## src/rtl/pkt_out_arb.sv

```systemverilog
// pkt_out_arb: two-source packet arbiter feeding one byte-wide output port.
//
// Source 0 (header path) and source 1 (packet-data path) request the output
// with req0/req1. A grant lasts for one whole packet. It ends on the byte that
// carries ctl == 8'hFF, or it is force-released by a watchdog after MAX_BYTES
// bytes. When both sources request together, the source that was not served
// last wins. The granted stream reaches out_* through one register stage.
//
// Ports:
//   clk, reset                   single clock, synchronous active-high reset
//   req0/req1                    output-port requests
//   in_valid*/in_ctl*/in_data*   byte streams from each source
//   gnt0/gnt1                    registered grants (at most one high)
//   out_valid/out_ctl/out_data   merged stream, 1-cycle latency, zero when idle
//   pkt_cnt0/pkt_cnt1            completed-packet counters (wrap silently)
//   timeout_err                  sticky watchdog flag, cleared only by reset
module pkt_out_arb #(
  parameter int unsigned MAX_BYTES = 60,
  parameter int unsigned CNT_W     = 16
) (
  input  logic             clk,
  input  logic             reset,
  input  logic             req0,
  input  logic             req1,
  input  logic             in_valid0,
  input  logic             in_valid1,
  input  logic [7:0]       in_ctl0,
  input  logic [7:0]       in_ctl1,
  input  logic [7:0]       in_data0,
  input  logic [7:0]       in_data1,
  output logic             gnt0,
  output logic             gnt1,
  output logic             out_valid,
  output logic [7:0]       out_ctl,
  output logic [7:0]       out_data,
  output logic [CNT_W-1:0] pkt_cnt0,
  output logic [CNT_W-1:0] pkt_cnt1,
  output logic             timeout_err
);

  localparam int unsigned BcW = $clog2(MAX_BYTES + 1);
  // Counter value just before the byte that reaches the watchdog limit.
  localparam logic [BcW-1:0] LastIdx = BcW'(MAX_BYTES - 1);
  localparam logic [7:0] LastCtl = 8'hFF;

  typedef enum logic [1:0] {StIdle, StGrant0, StGrant1} state_e;

  state_e           state_q, state_d;
  logic [BcW-1:0]   byte_cnt_q, byte_cnt_d;
  // High when source 1 wins a simultaneous request (source 0 was served last).
  logic             prio1_q, prio1_d;
  logic             gnt0_q, gnt0_d;
  logic             gnt1_q, gnt1_d;
  logic             out_valid_q, out_valid_d;
  logic [7:0]       out_ctl_q, out_ctl_d;
  logic [7:0]       out_data_q, out_data_d;
  logic [CNT_W-1:0] pkt_cnt0_q, pkt_cnt0_d;
  logic [CNT_W-1:0] pkt_cnt1_q, pkt_cnt1_d;
  logic             timeout_q, timeout_d;

  // Byte stream of the currently granted source; the other source is never looked at.
  logic       sel_valid;
  logic [7:0] sel_ctl;
  logic [7:0] sel_data;

  always_comb begin
    sel_valid = 1'b0;
    sel_ctl   = 8'h00;
    sel_data  = 8'h00;
    if (state_q == StGrant0) begin
      sel_valid = in_valid0;
      sel_ctl   = in_ctl0;
      sel_data  = in_data0;
    end else if (state_q == StGrant1) begin
      sel_valid = in_valid1;
      sel_ctl   = in_ctl1;
      sel_data  = in_data1;
    end
  end

  always_comb begin
    state_d     = state_q;
    byte_cnt_d  = byte_cnt_q;
    prio1_d     = prio1_q;
    pkt_cnt0_d  = pkt_cnt0_q;
    pkt_cnt1_d  = pkt_cnt1_q;
    timeout_d   = timeout_q;
    out_valid_d = 1'b0;
    out_ctl_d   = 8'h00;
    out_data_d  = 8'h00;

    unique case (state_q)
      StIdle: begin
        byte_cnt_d = '0;
        if (req0 && req1) begin
          state_d = prio1_q ? StGrant1 : StGrant0;
        end else if (req0) begin
          state_d = StGrant0;
        end else if (req1) begin
          state_d = StGrant1;
        end
      end

      StGrant0, StGrant1: begin
        // req is deliberately ignored here: only the marker or the watchdog ends a grant.
        if (sel_valid) begin
          out_valid_d = 1'b1;
          out_ctl_d   = sel_ctl;
          out_data_d  = sel_data;
          byte_cnt_d  = byte_cnt_q + BcW'(1);
          // The end marker takes precedence over the watchdog on the same byte.
          if (sel_ctl == LastCtl) begin
            state_d = StIdle;
            prio1_d = (state_q == StGrant0);
            if (state_q == StGrant0) begin
              pkt_cnt0_d = pkt_cnt0_q + CNT_W'(1);
            end else begin
              pkt_cnt1_d = pkt_cnt1_q + CNT_W'(1);
            end
          end else if (byte_cnt_q == LastIdx) begin
            state_d   = StIdle;
            prio1_d   = (state_q == StGrant0);
            timeout_d = 1'b1;
          end
        end
      end

      default: begin
        state_d = StIdle;
      end
    endcase

    // Grants come from the next state, so they are high exactly while in GRANTN.
    gnt0_d = (state_d == StGrant0);
    gnt1_d = (state_d == StGrant1);
  end

  always_ff @(posedge clk) begin
    if (reset) begin
      state_q     <= StIdle;
      byte_cnt_q  <= '0;
      prio1_q     <= 1'b0;
      gnt0_q      <= 1'b0;
      gnt1_q      <= 1'b0;
      out_valid_q <= 1'b0;
      out_ctl_q   <= 8'h00;
      out_data_q  <= 8'h00;
      pkt_cnt0_q  <= '0;
      pkt_cnt1_q  <= '0;
      timeout_q   <= 1'b0;
    end else begin
      state_q     <= state_d;
      byte_cnt_q  <= byte_cnt_d;
      prio1_q     <= prio1_d;
      gnt0_q      <= gnt0_d;
      gnt1_q      <= gnt1_d;
      out_valid_q <= out_valid_d;
      out_ctl_q   <= out_ctl_d;
      out_data_q  <= out_data_d;
      pkt_cnt0_q  <= pkt_cnt0_d;
      pkt_cnt1_q  <= pkt_cnt1_d;
      timeout_q   <= timeout_d;
    end
  end

  assign gnt0        = gnt0_q;
  assign gnt1        = gnt1_q;
  assign out_valid   = out_valid_q;
  assign out_ctl     = out_ctl_q;
  assign out_data    = out_data_q;
  assign pkt_cnt0    = pkt_cnt0_q;
  assign pkt_cnt1    = pkt_cnt1_q;
  assign timeout_err = timeout_q;

endmodule

```

## config.mk

```make
export PLATFORM = ihp-sg13g2
export DESIGN_NAME = pkt_out_arb
export DESIGN_NICKNAME = d
export VERILOG_FILES = /design/src/rtl/pkt_out_arb.sv
export SDC_FILE = /design/constraint.sdc
export NUM_CORES = 1
export LEC_CHECK = 0
export BUFFER_PORTS_ARGS = -buffer_cell sg13g2_buf_1
export CORE_AREA = 22 22 135 138
export CTS_CLUSTER_SIZE = 5
export DETAILED_ROUTE_END_ITERATION = 6
export DIE_AREA = 0 0 157 160
export PLACE_DENSITY = 0.66
export SLEW_MARGIN = 20
export SYNTH_ARGS = -nofsm -noshare
export SYNTH_HDL_FRONTEND = slang
export SYNTH_SLANG_ARGS = --single-unit
```

## constraint.sdc

```tcl
create_clock -name clk -period 1.9 [get_ports clk]
set_input_delay 0.285 -clock clk [delete_from_list [all_inputs] [get_ports clk]]
set_output_delay 0.285 -clock clk [all_outputs]
set_load 0.01 [all_outputs]
```

* Yosys cells after proc, flatten, opt, wreduce, memory -nomap -nowiden
Cells that the tools add are included.
Widths: inputs -> output; s select.
** Word-level totals
- Register bits :: 61
- Output and inout bits :: 52
** Operators by class
- $add $sub $neg :: 3
- Equality and inequality tests :: 7
- Muxes and demuxes :: 19
- Bitwise operators :: 4
- Reduce and logical (&&, ||, !) cells :: 12
** Operators by type and width (count)
- $add 16x1->16 const B :: 2
- $mux 8 :: 4
- $mux 2 :: 7
- $pmux 6 s2 :: 1
- $reduce_and 4->1 :: 3
- $eq 8x8->1 const B :: 1
- $add 6x1->6 const B :: 1
- $eq 6x6->1 const B :: 1
- $mux 6 :: 1
- $mux 1 :: 5
- $eq 2x1->1 const B :: 2
- $eq 2x2->1 const B :: 2
- $not 1->1 :: 4
- $pmux 2 s2 :: 1
- $reduce_bool 2->1 :: 2
- $reduce_or 2->1 :: 2
- $reduce_and 3->1 :: 1
- $reduce_or 3->1 :: 1
- $logic_not 2->1 :: 1
- $ne 2x2->1 const B :: 1
- $reduce_and 2->1 :: 1
- $logic_and 1x1->1 :: 1

* Longest topological paths before layout
Gate-level depths: netlist (run 1).
- Word-level depth :: 8
- Depth in mapped cells :: 8
- Depth with buffers taken out :: 5

* Least setup slack after synthesis (run 1)
No wires, ideal clock.
- Kind :: reg-to-reg
- From :: reg state_q[1]
- To :: reg pkt_cnt1_q[15], in the netlist pkt_cnt1[15]
- Library setup time :: 122 ps
- Arrival :: 1254 ps
- Data required time :: 1778 ps
- Slack :: 524 ps
- Stages on the path, launching flop included :: 9
- Buffers on the path :: 3
- Period minus slack after synthesis :: 1376 ps
- Cells stage by stage :: dfrbpq_1 > nor2b_1 > buf_4 > a22oi_1 > or3_1 > buf_1 > buf_2 > nor3_1 > mux2_1
** Between the ends
- Word-level cells in the longest chain between the ends :: 5
- Elaborated cells between the ends (all ways) :: 10
- Those cells by class :: 3 x eq/ne; 4 x mux; 1 x bitwise; 2 x reduce/logical
** Ends and longest elaborated chain
- start: declaration :: RTL line 48 : state_e state_q, state_d;
- start signal: assignment :: RTL line 140 : state_q <= StIdle;
- start signal: assignment :: RTL line 152 : state_q <= state_d;
- $eq 2x2->1 :: RTL line 74, 92
- $mux 8 :: RTL line 74 : end else if (state_q == StGrant1) begin
- $mux 8 :: RTL line 70 : if (state_q == StGrant0) begin
- $eq 8x8->1 :: RTL line 112 : if (sel_ctl == LastCtl) begin
- $reduce_and 4->1 (no line) (*)
- end signal: assignment :: RTL line 161 : pkt_cnt1_q <= pkt_cnt1_d;
- end: declaration :: RTL line 58 : logic [CNT_W-1:0] pkt_cnt1_q, pkt_cnt1_d;
Every way passes the cells marked *; elsewhere a longest branch is shown, timed or not.
A chain may end at the register's enable or synchronous reset.

==> summary.md, run 1 <==
| Metric | Value |
|---|---|
| # placed instances | 482 |
| Hold path depth | 3 |
| Mapped cell area | between 5000 and 6000 um^2 |
| P_leak | 385.3 nW |
| CP max-delay cell | nor4_2 |
| Multiplexer area fraction after synthesis | 0.06819 |
| Failing checks | fanout limit |
| First-pass GRT wire length | 17,880 um |
| Starting Density | 0.4369 |
| CORE AREA | 12,790 um^2 |
| Clk slew on worst S/H paths | around 0.030 ns |
| Clock Latency Late Sink | ~0.33 ns |
| Final WL | 11,460 um |
| Crit start category | register |
| GRT Total Usage | 0.06375 |
| Clock root buffer | buf_4 |
| WHS | between 0.1 and 0.15 ns |
| Nets | ~540 |
| Post-Synthesis Cells | between 300 and 400 |
| Largest family of logic cells by synthesized area | simple AND/OR/NAND/NOR gates |
| CP required | ~2.1 ns |
| WL Metal4 | around 200 um |
| R2r startpoint | gnt0 |
| Hold Fails Final Rpt | 0 |
| H-tree Lvls | 4 |
| Post-synthesis xor/xnor area fraction | 0.01039 |
| Filler Cells Inserted | approximately 730 |
| Post-route cell area | roughly 7100 um^2 |
| YS warnings | 1 |
| GPL Wtd Cong | ~0.57 |
| Reg-to-reg endpoint | pkt_cnt1[14] |
| Tcrit/Tclk final | 0.8290 |
| Post-DP HPWL | between 9000 and 10,000 um |
| Status | finished, violations left |
| Fin. max-slew vios | 0 |
| Min-delay worst type | in2reg |
| Compound-Gate Fraction of Synth Area | 0.09406 |
| CP Buf/Inv Count | 1 |
| Port bufs | 89 |
| Worst reg-to-reg path cell count | 6 |
| Number of global-route vias before repair | 2,830 |
| WL Metal2 | roughly 5600 um |
| Worst setup margin | 0.3249 ns |
| Pwr Density | 397.8 nW/um^2 |
| Clk sinks | around 60 |
| Largest net degree at the start of global routing | 17 |
| Setup crit end kind | register |
| Post-CTS sizing | 0 |
| Routed Metal3 length | about 5600 um |
| I/O pins | 90 |
| Post-route ant nets | 0 |
| CP peak stage delay | between 0.3 and 0.4 ns |
| Slew Limit Headroom | 0.8666 |
| Primary FF master, synth | dfrbpq_1 |
| RSZ-0062 raised after global routing | false |
| FP Rows | 30 |
| CP delay by family, top | simple AND/OR/NAND/NOR gates |
| Leading cell type in the layout, fill and taps excluded | buf_1 |
| Max Clk Rate | around 0.63 GHz |
| Longest Clk Path Bufs | 2 |
| Via Count | between 2,000 and 3,000 |
| Num CTS Buffers | 17 |
| Critical path arrival | between 1.5 and 2 ns |
| Syn Area/Cell | between 15 and 20 um^2 |
| Die height | about 160 um |
| Drc violations | 0 |
| Sequential-to-total area share from yosys stat | 0.5173 |
| Vias per Instance | 5.262 |
| Share of layout cells above drive strength 1 | 0.04762 |
| Iter 0 DRT Violations | 84 |
| Initial antenna violation count | 0 |
| Cell Chain, Critical Path | buf_1, nand3b_1, nor4_2, nand4_1, nor3_1, mux2_1 |
| Hold Crit Start | in_data1[6] |
| Die W | between 150 and 200 um |
| Worst vdd ir | approximately 5.2 mV |
| Tap cells | 0 |
| Die Area | around 25,000 um^2 |
| Maxcap violations | 0 |
| Crit path max fanout | 7 |
| Yosys cell types | 31 |
| Worst slew pin tran | ~0.33 ns |
| Worst clock skew | ~0.002 ns |
| Post-Layout Cell Count | 504 |
| TNS Setup | 0 ns |
| Placed cell area | about 6700 um^2 |
| Setup Fix Bufs, Post-CTS | 0 |
| Max-fanout violation count | 1 |
| Commonest non-fill, non-tap cells in the layout | 114 x buf_1, 59 x dfrbpq_1, 59 x tiehi |
| CTS tree | built |
| First-pass DRT Iterations | 4 |
| Setup CP Type | reg2reg |
| Final setup fails | 0 |
| Avg WL per Cell | 22.73 um |
| FF-to-FF setup slack | roughly 0.32 ns |
| Hold-fix buffer count after cts | 0 |
| GRT Residual Overflow | 0 |
| Fin crit period | around 1.6 ns |
| #FFs+latches synth | between 50 and 60 |
| Simple-gate share of the synthesized area | 0.2572 |
| DP Worst Slack | about 0.31 ns |
| Worst Hold End | out_data[6] |
| ANT cells | 0 |
| P&R area growth vs syn | 26.66% |
## how the worst max path moves through the flow
stage	startpoint	endpoint	cells past startpoint	slack (ns)
2_1_floorplan	state_q[1]	pkt_cnt1[15]	8	0.52
3_5_place_dp	in_ctl0[0]	pkt_cnt1[15]	7	0.31
5_1_grt	gnt0	pkt_cnt1[14]	6	0.18
3_3_place_gp	gnt0	pkt_cnt1[14]	6	0.33
4_1_cts	state_q[1]	pkt_cnt1[7]	6	0.34
6_report	gnt0	pkt_cnt1[14]	6	0.32
## sequential cells by signal (all words and copies together) (netlist names)
register,count
out_ctl,8
out_data,8
prio1_q,1
state_q,1
gnt0,1
pkt_cnt1,16
out_valid,1
pkt_cnt0,16
byte_cnt_q,6
timeout_err,1
## power by group
part           total, mW  internal [mW]  switching [mW]
combinational      0.124         0.0440          0.0803
clock              0.992          0.640           0.352
sequential          1.70           1.69         0.00440
## cells in the mapped netlist, types with 2 or more instances
cell type  instances  share of area
a21oi_1           22          0.036
a22oi_1           15          0.029
and2_1             3         0.0049
and4_1             5          0.013
buf_1             14          0.018
buf_2              2         0.0032
buf_4              2         0.0052
buf_8              2         0.0084
dfrbpq_1          59           0.52
inv_1             17          0.017
mux2_1            21          0.068
nand2_1           14          0.018
nand2b_1           2         0.0032
nand3_1           11          0.018
nand3b_1          13          0.030
nand4_1           11          0.021
nor2_1            46          0.060
nor2b_1           15          0.024
nor3_1            13          0.021
nor3_2             2         0.0058
nor4_1             3         0.0058
nor4_2             2         0.0078
o21ai_1           18          0.029
or2_1              2         0.0032
or3_1              5          0.011
or4_1              2         0.0052
xor2_1             3         0.0078
## routing by layer
layer   vias up  share of wire  global-route usage
Metal4        2          0.018            0.001085
Metal2     1111           0.49              0.1507
Metal5        -         0.0018                   0
Metal3       43           0.49              0.1076
Metal1     1496              -                   -
## tightest hold or removal path: cells and delay by family
| kind | cells | cell delay [ns] |
|---|---|---|
| AO/OA/AOI/OAI | 1 | 0.06 |
| buffers and inverters | 1 | 0.05 |
| AND/OR/NAND/NOR | 1 | 0.04 |
## through the flow
step,power (mW),utilization
2_1_floorplan,1.796,-
3_3_place_gp,1.835,0.5206
3_5_place_dp,1.837,0.5206
4_1_cts,2.837,0.5533
5_1_grt,2.908,0.5533
6_report,2.816,0.5533
## cells by family after synthesis
kind of cell / count (synthesis)
xor gates and xnor gates: 4
and+or+nand+nor: 151
buffers and inverters: 37
AOI/OAI and AO/OA: 55
other: 1
DFF: 59
muxes: 21
## area by class of cell
type	instances	area (um^2)	share of cell area
timing repair buffer	116	845.5	0.1195
clock buffer	17	391.9	0.05537
sequential	59	2890	0.4084
inverter	17	92.53	0.01307
tie	59	428.2	0.06050
clock inverter	5	27.22	0.003845
multi-input combinational	231	2402	0.3394
Note: power is estimated with default switching activity, not from simulation.
==> run 2: changes to the inputs <==
clock period = 1.6 ns   (was 1.9 ns; I/O delays follow)
==> run 2 against run 1 <==
  * Maximum frequency grew 6.3%
  * Register-to-register slack got worse by 0.21 ns
  * Final cell count rose by 0.99%
  * Utilization is 0.38 points higher
  * The flow still finishes with violations (fanout limit)
  * Via count rose by 2.3%
  * Wire length shrank 0.84%
  * Sequential cell count unchanged
  * Clock power rose by 19%
  * Clock-buffer cell count unchanged
  * Global-route usage is 0.20 points lower
==> summary.md, run 2 (synthesis results as in run 1) <==
| Metric | Value |
|---|---|
| Crit path max fanout | 8 (+1) |
| CP max-delay cell | or3_2 |
| Number of global-route vias before repair | 2,768 (-2.2%) |
| DP Worst Slack | 0.06575 ns (-0.2443 ns) |
| CTS tree | built |
| Worst slew pin tran | 0.3111 ns (-0.02327 ns) |
| P&R area growth vs syn | 27.53% |
| Clock Latency Late Sink | 0.33 ns (about the same) |
| Worst setup margin | 0.1187 ns (-0.2062 ns) |
| Worst vdd ir | 5.559 mV (+7.9%) |
| Setup crit end kind | register |
| GRT Residual Overflow | 0 (unchanged) |
| Vias per Instance | 5.330 (+1.3%) |
| CP peak stage delay | 0.27 ns (-0.05 ns) |
| P_leak | 377.5 nW (-2.0%) |
| Hold Fails Final Rpt | 0 (unchanged) |
| Placed cell area | 6695 um^2 (+0.54%) |
| Maxcap violations | 0 (unchanged) |
| Min-delay worst type | in2reg |
| Fin. max-slew vios | 0 (unchanged) |
| Setup CP Type | reg2reg |
| CP required | 1.81 ns (-0.30 ns) |
| Die Area | 25,120 um^2 (unchanged) |
| RSZ-0062 raised after global routing | false |
| Final setup fails | 0 (unchanged) |
| Post-DP HPWL | 9169 um (-1.3%) |
| WL Metal4 | 49 um (-76%) |
| Cell Chain, Critical Path | buf_1, nor2b_2, a22oi_1, or3_2, buf_2, nor3_1, mux2_1 |
| Fin util | 0.5572 (+0.003830) |
| First-pass GRT wire length | 17,450 um (-2.5%) |
| Starting Density | 0.4369 (unchanged) |
| Share of layout cells above drive strength 1 | 0.05501 (+0.007391) |
| Status | finished, violations left |
| CORE AREA | 12,790 um^2 (unchanged) |
| Avg WL per Cell | 22.32 um (-1.8%) |
| First-pass DRT Iterations | 4 (unchanged) |
| Longest Clk Path Bufs | 2 (unchanged) |
| Tap cells | 0 (unchanged) |
| Largest net degree at the start of global routing | 17 (unchanged) |
| GRT Total Usage | 0.06171 (-0.002036) |
| CP delay by family, top | simple AND/OR/NAND/NOR gates |
| Iter 0 DRT Violations | 136 (+62%) |
| Port bufs | 89 (unchanged) |
| Via Count | 2,713 (+2.3%) |
| TNS Setup | 0 ns (unchanged) |
| Tcrit/Tclk final | 0.9258 (+0.09682) |
| WHS | 0.09483 ns (-0.04721 ns) |
| I/O pins | 90 (unchanged) |
| Failing checks | fanout limit |
| Clock root buffer | buf_4 |
| Commonest non-fill, non-tap cells in the layout | 118 x buf_1, 59 x tiehi, 58 x dfrbpq_1 |
| Num CTS Buffers | 17 (unchanged) |
| FP Rows | 30 (unchanged) |
| Hold-fix buffer count after cts | 0 (unchanged) |
| Pwr Density | 470.1 nW/um^2 (+18%) |
| Leading cell type in the layout, fill and taps excluded | buf_1 |
| Post-route cell area | 7127 um^2 (+0.69%) |
| Slew Limit Headroom | 0.8759 (+0.009279) |
| Crit start category | register |
| Die height | 160 um (unchanged) |
| Max-fanout violation count | 1 (unchanged) |
| Setup Fix Bufs, Post-CTS | 0 (unchanged) |
| Clk sinks | 59 (unchanged) |
| Worst clock skew | 0.004023 ns (+0.002012 ns) |
| Power Total | 3.350 mW (+19%) |
| # placed instances | 487 (+1.0%) |
| CP Buf/Inv Count | 2 (+1) |
| Initial antenna violation count | 0 (unchanged) |
| ANT cells | 0 (unchanged) |
| Routed Metal3 length | 5701 um (+1.4%) |
| H-tree Lvls | 4 (unchanged) |
| Die W | 157 um (unchanged) |
| Critical path arrival | 1.69 ns (-0.10 ns) |
| Drc violations | 0 (unchanged) |
| Post-Layout Cell Count | 509 (+0.99%) |
| Fin crit period | 1.481 ns (-0.09379 ns) |
| Nets | 544 (+0.93%) |
| Max Clk Rate | 0.6751 GHz (+6.3%) |
| Post-route ant nets | 0 (unchanged) |
| Clk slew on worst S/H paths | 0.03 ns (about the same) |
| Final WL | 11,360 um (-0.84%) |
| GPL Wtd Cong | 0.5655 (-0.67%) |
| WL Metal2 | 5603 um (about the same) |
run 2: cell count changes in the layout (fill, tap and decap cells not counted):
cell / previous run / this run
or3_1: 5 / 4
or3_2: 0 / 1
nor3_1: 13 / 12
dfrbpq_2: 0 / 1
dfrbpq_1: 59 / 58
nor3_2: 2 / 3
buf_1: 114 / 118
buf_2: 2 / 3
run 2: what timing repair did:
action                                 4_1_cts  5_1_grt
setup endpoints to repair                    0        7
endpoints found under the hold margin        0        0
resized for setup                            0        4
run 2: report_power, final:
part	total, mW	internal, mW	switching, mW
logic	0.149	0.0540	0.0948
registers	2.02	2.01	0.00629
clock network	1.18	0.760	0.422
total	3.35	2.83	0.523
run 2: metal layers:
layer,global-route usage,part of all wire,up-vias
Metal1,-,-,1504
Metal2,0.1407,0.49,1184
Metal3,0.1090,0.50,23
Metal4,0,0.0043,2
Metal5,0,0.00062,-
run 2: worst register-to-register path: cells and delay by family, from the launching register on:
kind                   cells  stage delay, ns
and+or+nand+nor            3            0.52
buffers and inverters      2            0.28
DFF                        1            0.23
muxes                      1            0.19
AOI/OAI and AO/OA          1            0.15
run 2: final cells by class:
cell class	count	area, um^2
inverter	17	92.53
fill	738	5665
tie	59	428.2
clock inverter	5	27.22
sequential	59	2892
clock buffer	17	391.9
multi-input combinational	231	2411
timing repair buffer	121	883.6
run 2: worst paths after layout:
path              slack (ns)        start           end  cells after the start
hold / removal          0.09  in_data1[0]   out_data[0]                      3
setup / recovery        0.12   state_q[1]  pkt_cnt1[15]                      7
setup reg to reg        0.12   state_q[1]  pkt_cnt1[15]                      7
hold reg to reg         0.30  timeout_err   timeout_err                      2
==> run 3: changes to the inputs <==
clock period = 1.7 ns   (was 1.6 ns; I/O delays follow)
==> run 3 against run 2 <==
  * The run still ends with fanout limit unresolved
  * Global-route usage up 0.084 points
  * Clock power shrank 5%
  * Clock-buffer cell count unchanged
  * Hold slack better by 0.014 ns
  * Critical path depth unchanged
  * Non-clock buffer count is 4 lower
  * Sequential power shrank 6%
  * Critical endpoint is now pkt_cnt1[12]
  * Highest routed layer is now Metal4
==> summary.md, run 3 (synthesis results as in run 1) <==
| Metric | Value |
|---|---|
| Status | finished, violations left |
| Failing checks | fanout limit |
| Iter 0 DRT Violations | 99 (-27%) |
| Hold path depth | 3 (unchanged) |
| Worst Hold End | state_q[1] |
| FP Rows | 30 (unchanged) |
| P_int | 2.659 mW (-5.9%) |
| Number of global-route vias before repair | 2,838 (+2.5%) |
| Critical path depth | 7 (unchanged) |
| Commonest non-fill, non-tap cells in the layout | 113 x buf_1, 59 x dfrbpq_1, 59 x tiehi |
| Maxcap violations | 0 (unchanged) |
| Num CTS Buffers | 17 (unchanged) |
| Vias per Instance | 5.343 (+0.23%) |
| Filler Cells Inserted | 721 (-2.3%) |
| Reg-to-reg endpoint | pkt_cnt1[12] |
| FF-to-FF setup slack | 0.14 ns (+0.02 ns) |
| RSZ-0062 raised after global routing | false |
| Power Total | 3.154 mW (-5.9%) |
| CP Buf/Inv Count | 2 (unchanged) |
| Final setup fails | 0 (unchanged) |
| Slew Limit Headroom | 0.8634 (-0.01248) |
| Critical path arrival | 1.77 ns (+0.08 ns) |
| CP delay by family, top | simple AND/OR/NAND/NOR gates |
| Hold Crit Start | req1 |
| Final WL | 11,280 um (-0.76%) |
| CP peak stage delay | 0.26 ns (about the same) |
| GRT Total Usage | 0.06255 (+0.0008383) |
| Worst clock skew | 0.005172 ns (+0.001149 ns) |
| Max Clk Rate | 0.6415 GHz (-5.0%) |
| Clock Latency Late Sink | 0.33 ns (about the same) |
| Port bufs | 89 (unchanged) |
| Fin. max-slew vios | 0 (unchanged) |
| Nets | 540 (-0.74%) |
| Post-DP HPWL | 9145 um (-0.27%) |
| TNS Setup | 0 ns (unchanged) |
| Hold-fix buffer count after cts | 0 (unchanged) |
| Crit path max fanout | 8 (unchanged) |
| Worst slew pin tran | 0.3424 ns (+0.03129 ns) |
| Clk pwr share | 0.354 (about the same) |
| Crit start category | register |
| First-pass GRT wire length | 17,650 um (+1.2%) |
| P_leak | 384.8 nW (+1.9%) |
| GRT Max-Usage Layer | Metal2 |
| Die W | 157 um (unchanged) |
| Post-route cell area | 7089 um^2 (-0.53%) |
| Setup Fix Bufs, Post-CTS | 0 (unchanged) |
| GPL Wtd Cong | 0.5649 (-0.11%) |
| Largest net degree at the start of global routing | 17 (unchanged) |
| CP required | 1.91 ns (+0.10 ns) |
| Worst reg-to-reg path cell count | 7 (unchanged) |
| Comb pwr share | 0.044 (about the same) |
| Min-delay worst type | in2reg |
| Placed cell area | 6670 um^2 (-0.38%) |
| Sw frac | 0.1568 (+0.0006972) |
| H-tree Lvls | 4 (unchanged) |
| Fin crit period | 1.559 ns (+0.07758 ns) |
| Hold Fails Final Rpt | 0 (unchanged) |
| P&R area growth vs syn | 26.85% |
| Die height | 160 um (unchanged) |
| Pwr Density | 445.0 nW/um^2 (-5.3%) |
| CORE AREA | 12,790 um^2 (unchanged) |
| Post-CTS sizing | 0 (unchanged) |
| Share of layout cells above drive strength 1 | 0.05149 (-0.003525) |
| ANT cells | 0 (unchanged) |
| Cell Chain, Critical Path | buf_2, nand3_1, mux2_1, or3_1, buf_2, nor3_1, mux2_1 |
| DP Worst Slack | 0.1649 ns (+0.09914 ns) |
| CP max-delay cell | dfrbpq_1 |
| First-pass DRT Iterations | 4 (unchanged) |
| Drc violations | 0 (unchanged) |
| I/O pins | 90 (unchanged) |
| GR Util Metal4 | 0 (unchanged) |
| GRT Residual Overflow | 0 (unchanged) |
| Clk sinks | 59 (unchanged) |
| CTS tree | built |
| Worst setup margin | 0.1411 ns (+0.02242 ns) |
| Setup crit end kind | register |
| Leading cell type in the layout, fill and taps excluded | buf_1 |
| Initial antenna violation count | 0 (unchanged) |
| Clock root buffer | buf_4 |
| Post-route ant nets | 0 (unchanged) |
| Via Count | 2,698 (-0.55%) |
| Tap cells | 0 (unchanged) |
| Avg WL per Cell | 22.33 um (about the same) |
| Metal2 usage | 0.1462 (+0.005427) |
| Max-fanout violation count | 1 (unchanged) |
| Tcrit/Tclk final | 0.9170 (-0.008823) |
| Starting Density | 0.4369 (unchanged) |
| Longest Clk Path Bufs | 2 (unchanged) |
| Psw | 0.4945 mW (-5.4%) |
| Worst vdd ir | 4.973 mV (-11%) |
| Die Area | 25,120 um^2 (unchanged) |
| Register share of total power | 0.602 (about the same) |
| R2r startpoint | gnt0 |
| Setup CP Type | reg2reg |
| Grt Metal3 use | 0.1077 (-0.001277) |
| Clk slew on worst S/H paths | 0.03 ns (about the same) |
==> run 3: how the worst max path moves through the flow <==
stage / startpoint / end / slack, ns
finish: gnt0 / pkt_cnt1[12] / 0.14
global route: gnt0 / pkt_cnt0[3] / 0.04
CTS: gnt0 / pkt_cnt1[10] / 0.14
detailed placement: in_ctl1[1] / pkt_cnt1[10] / 0.16
global placement: in_ctl1[1] / pkt_cnt1[7] / 0.17
floorplan: state_q[1] / pkt_cnt1[15] / 0.32
==> run 3: metal layers <==
metal | wire, um | vias to the layer above
Metal5 | 0 | -
Metal1 | - | 1495
Metal4 | 110 | 0
Metal2 | 5426 | 1177
Metal3 | 5738 | 26
==> run 3: area by class of cell <==
class                   instances  area [um^2]  share of cell area
clock inverters                 5        27.22            0.003839
tie cells                      59        428.2             0.06040
multi-input cells             231         2402              0.3389
repair buffers                117        856.4              0.1208
flip-flops and latches         59         2890              0.4077
inverters                      17        92.53             0.01305
clock buffers                  17        391.9             0.05529
==> run 3: metrics by stage <==
step                        util  cells  hold WS, ns
after detailed placement  0.5214    483       0.2824
after floorplan                -    386       0.2800
after global routing      0.5542    505      0.08275
after CTS                 0.5542    505      0.09732
after global placement    0.5214    483       0.2746
final                     0.5542    505       0.1092
==> run 3: worst min-delay path, cell delays in order <==
cell	delay, ns
buf_1	0.06
nand4_1	0.05
o21ai_1	0.04
==> run 3: power groups by stage <==
stage	Sequential (mW)	Clock, mW	Combinational (mW)
2_1_floorplan	1.92	0	0.0883
3_3_place_gp	1.92	0	0.133
3_5_place_dp	1.92	0	0.135
4_1_cts	1.90	1.14	0.136
5_1_grt	1.90	1.21	0.154
6_report	1.90	1.12	0.137
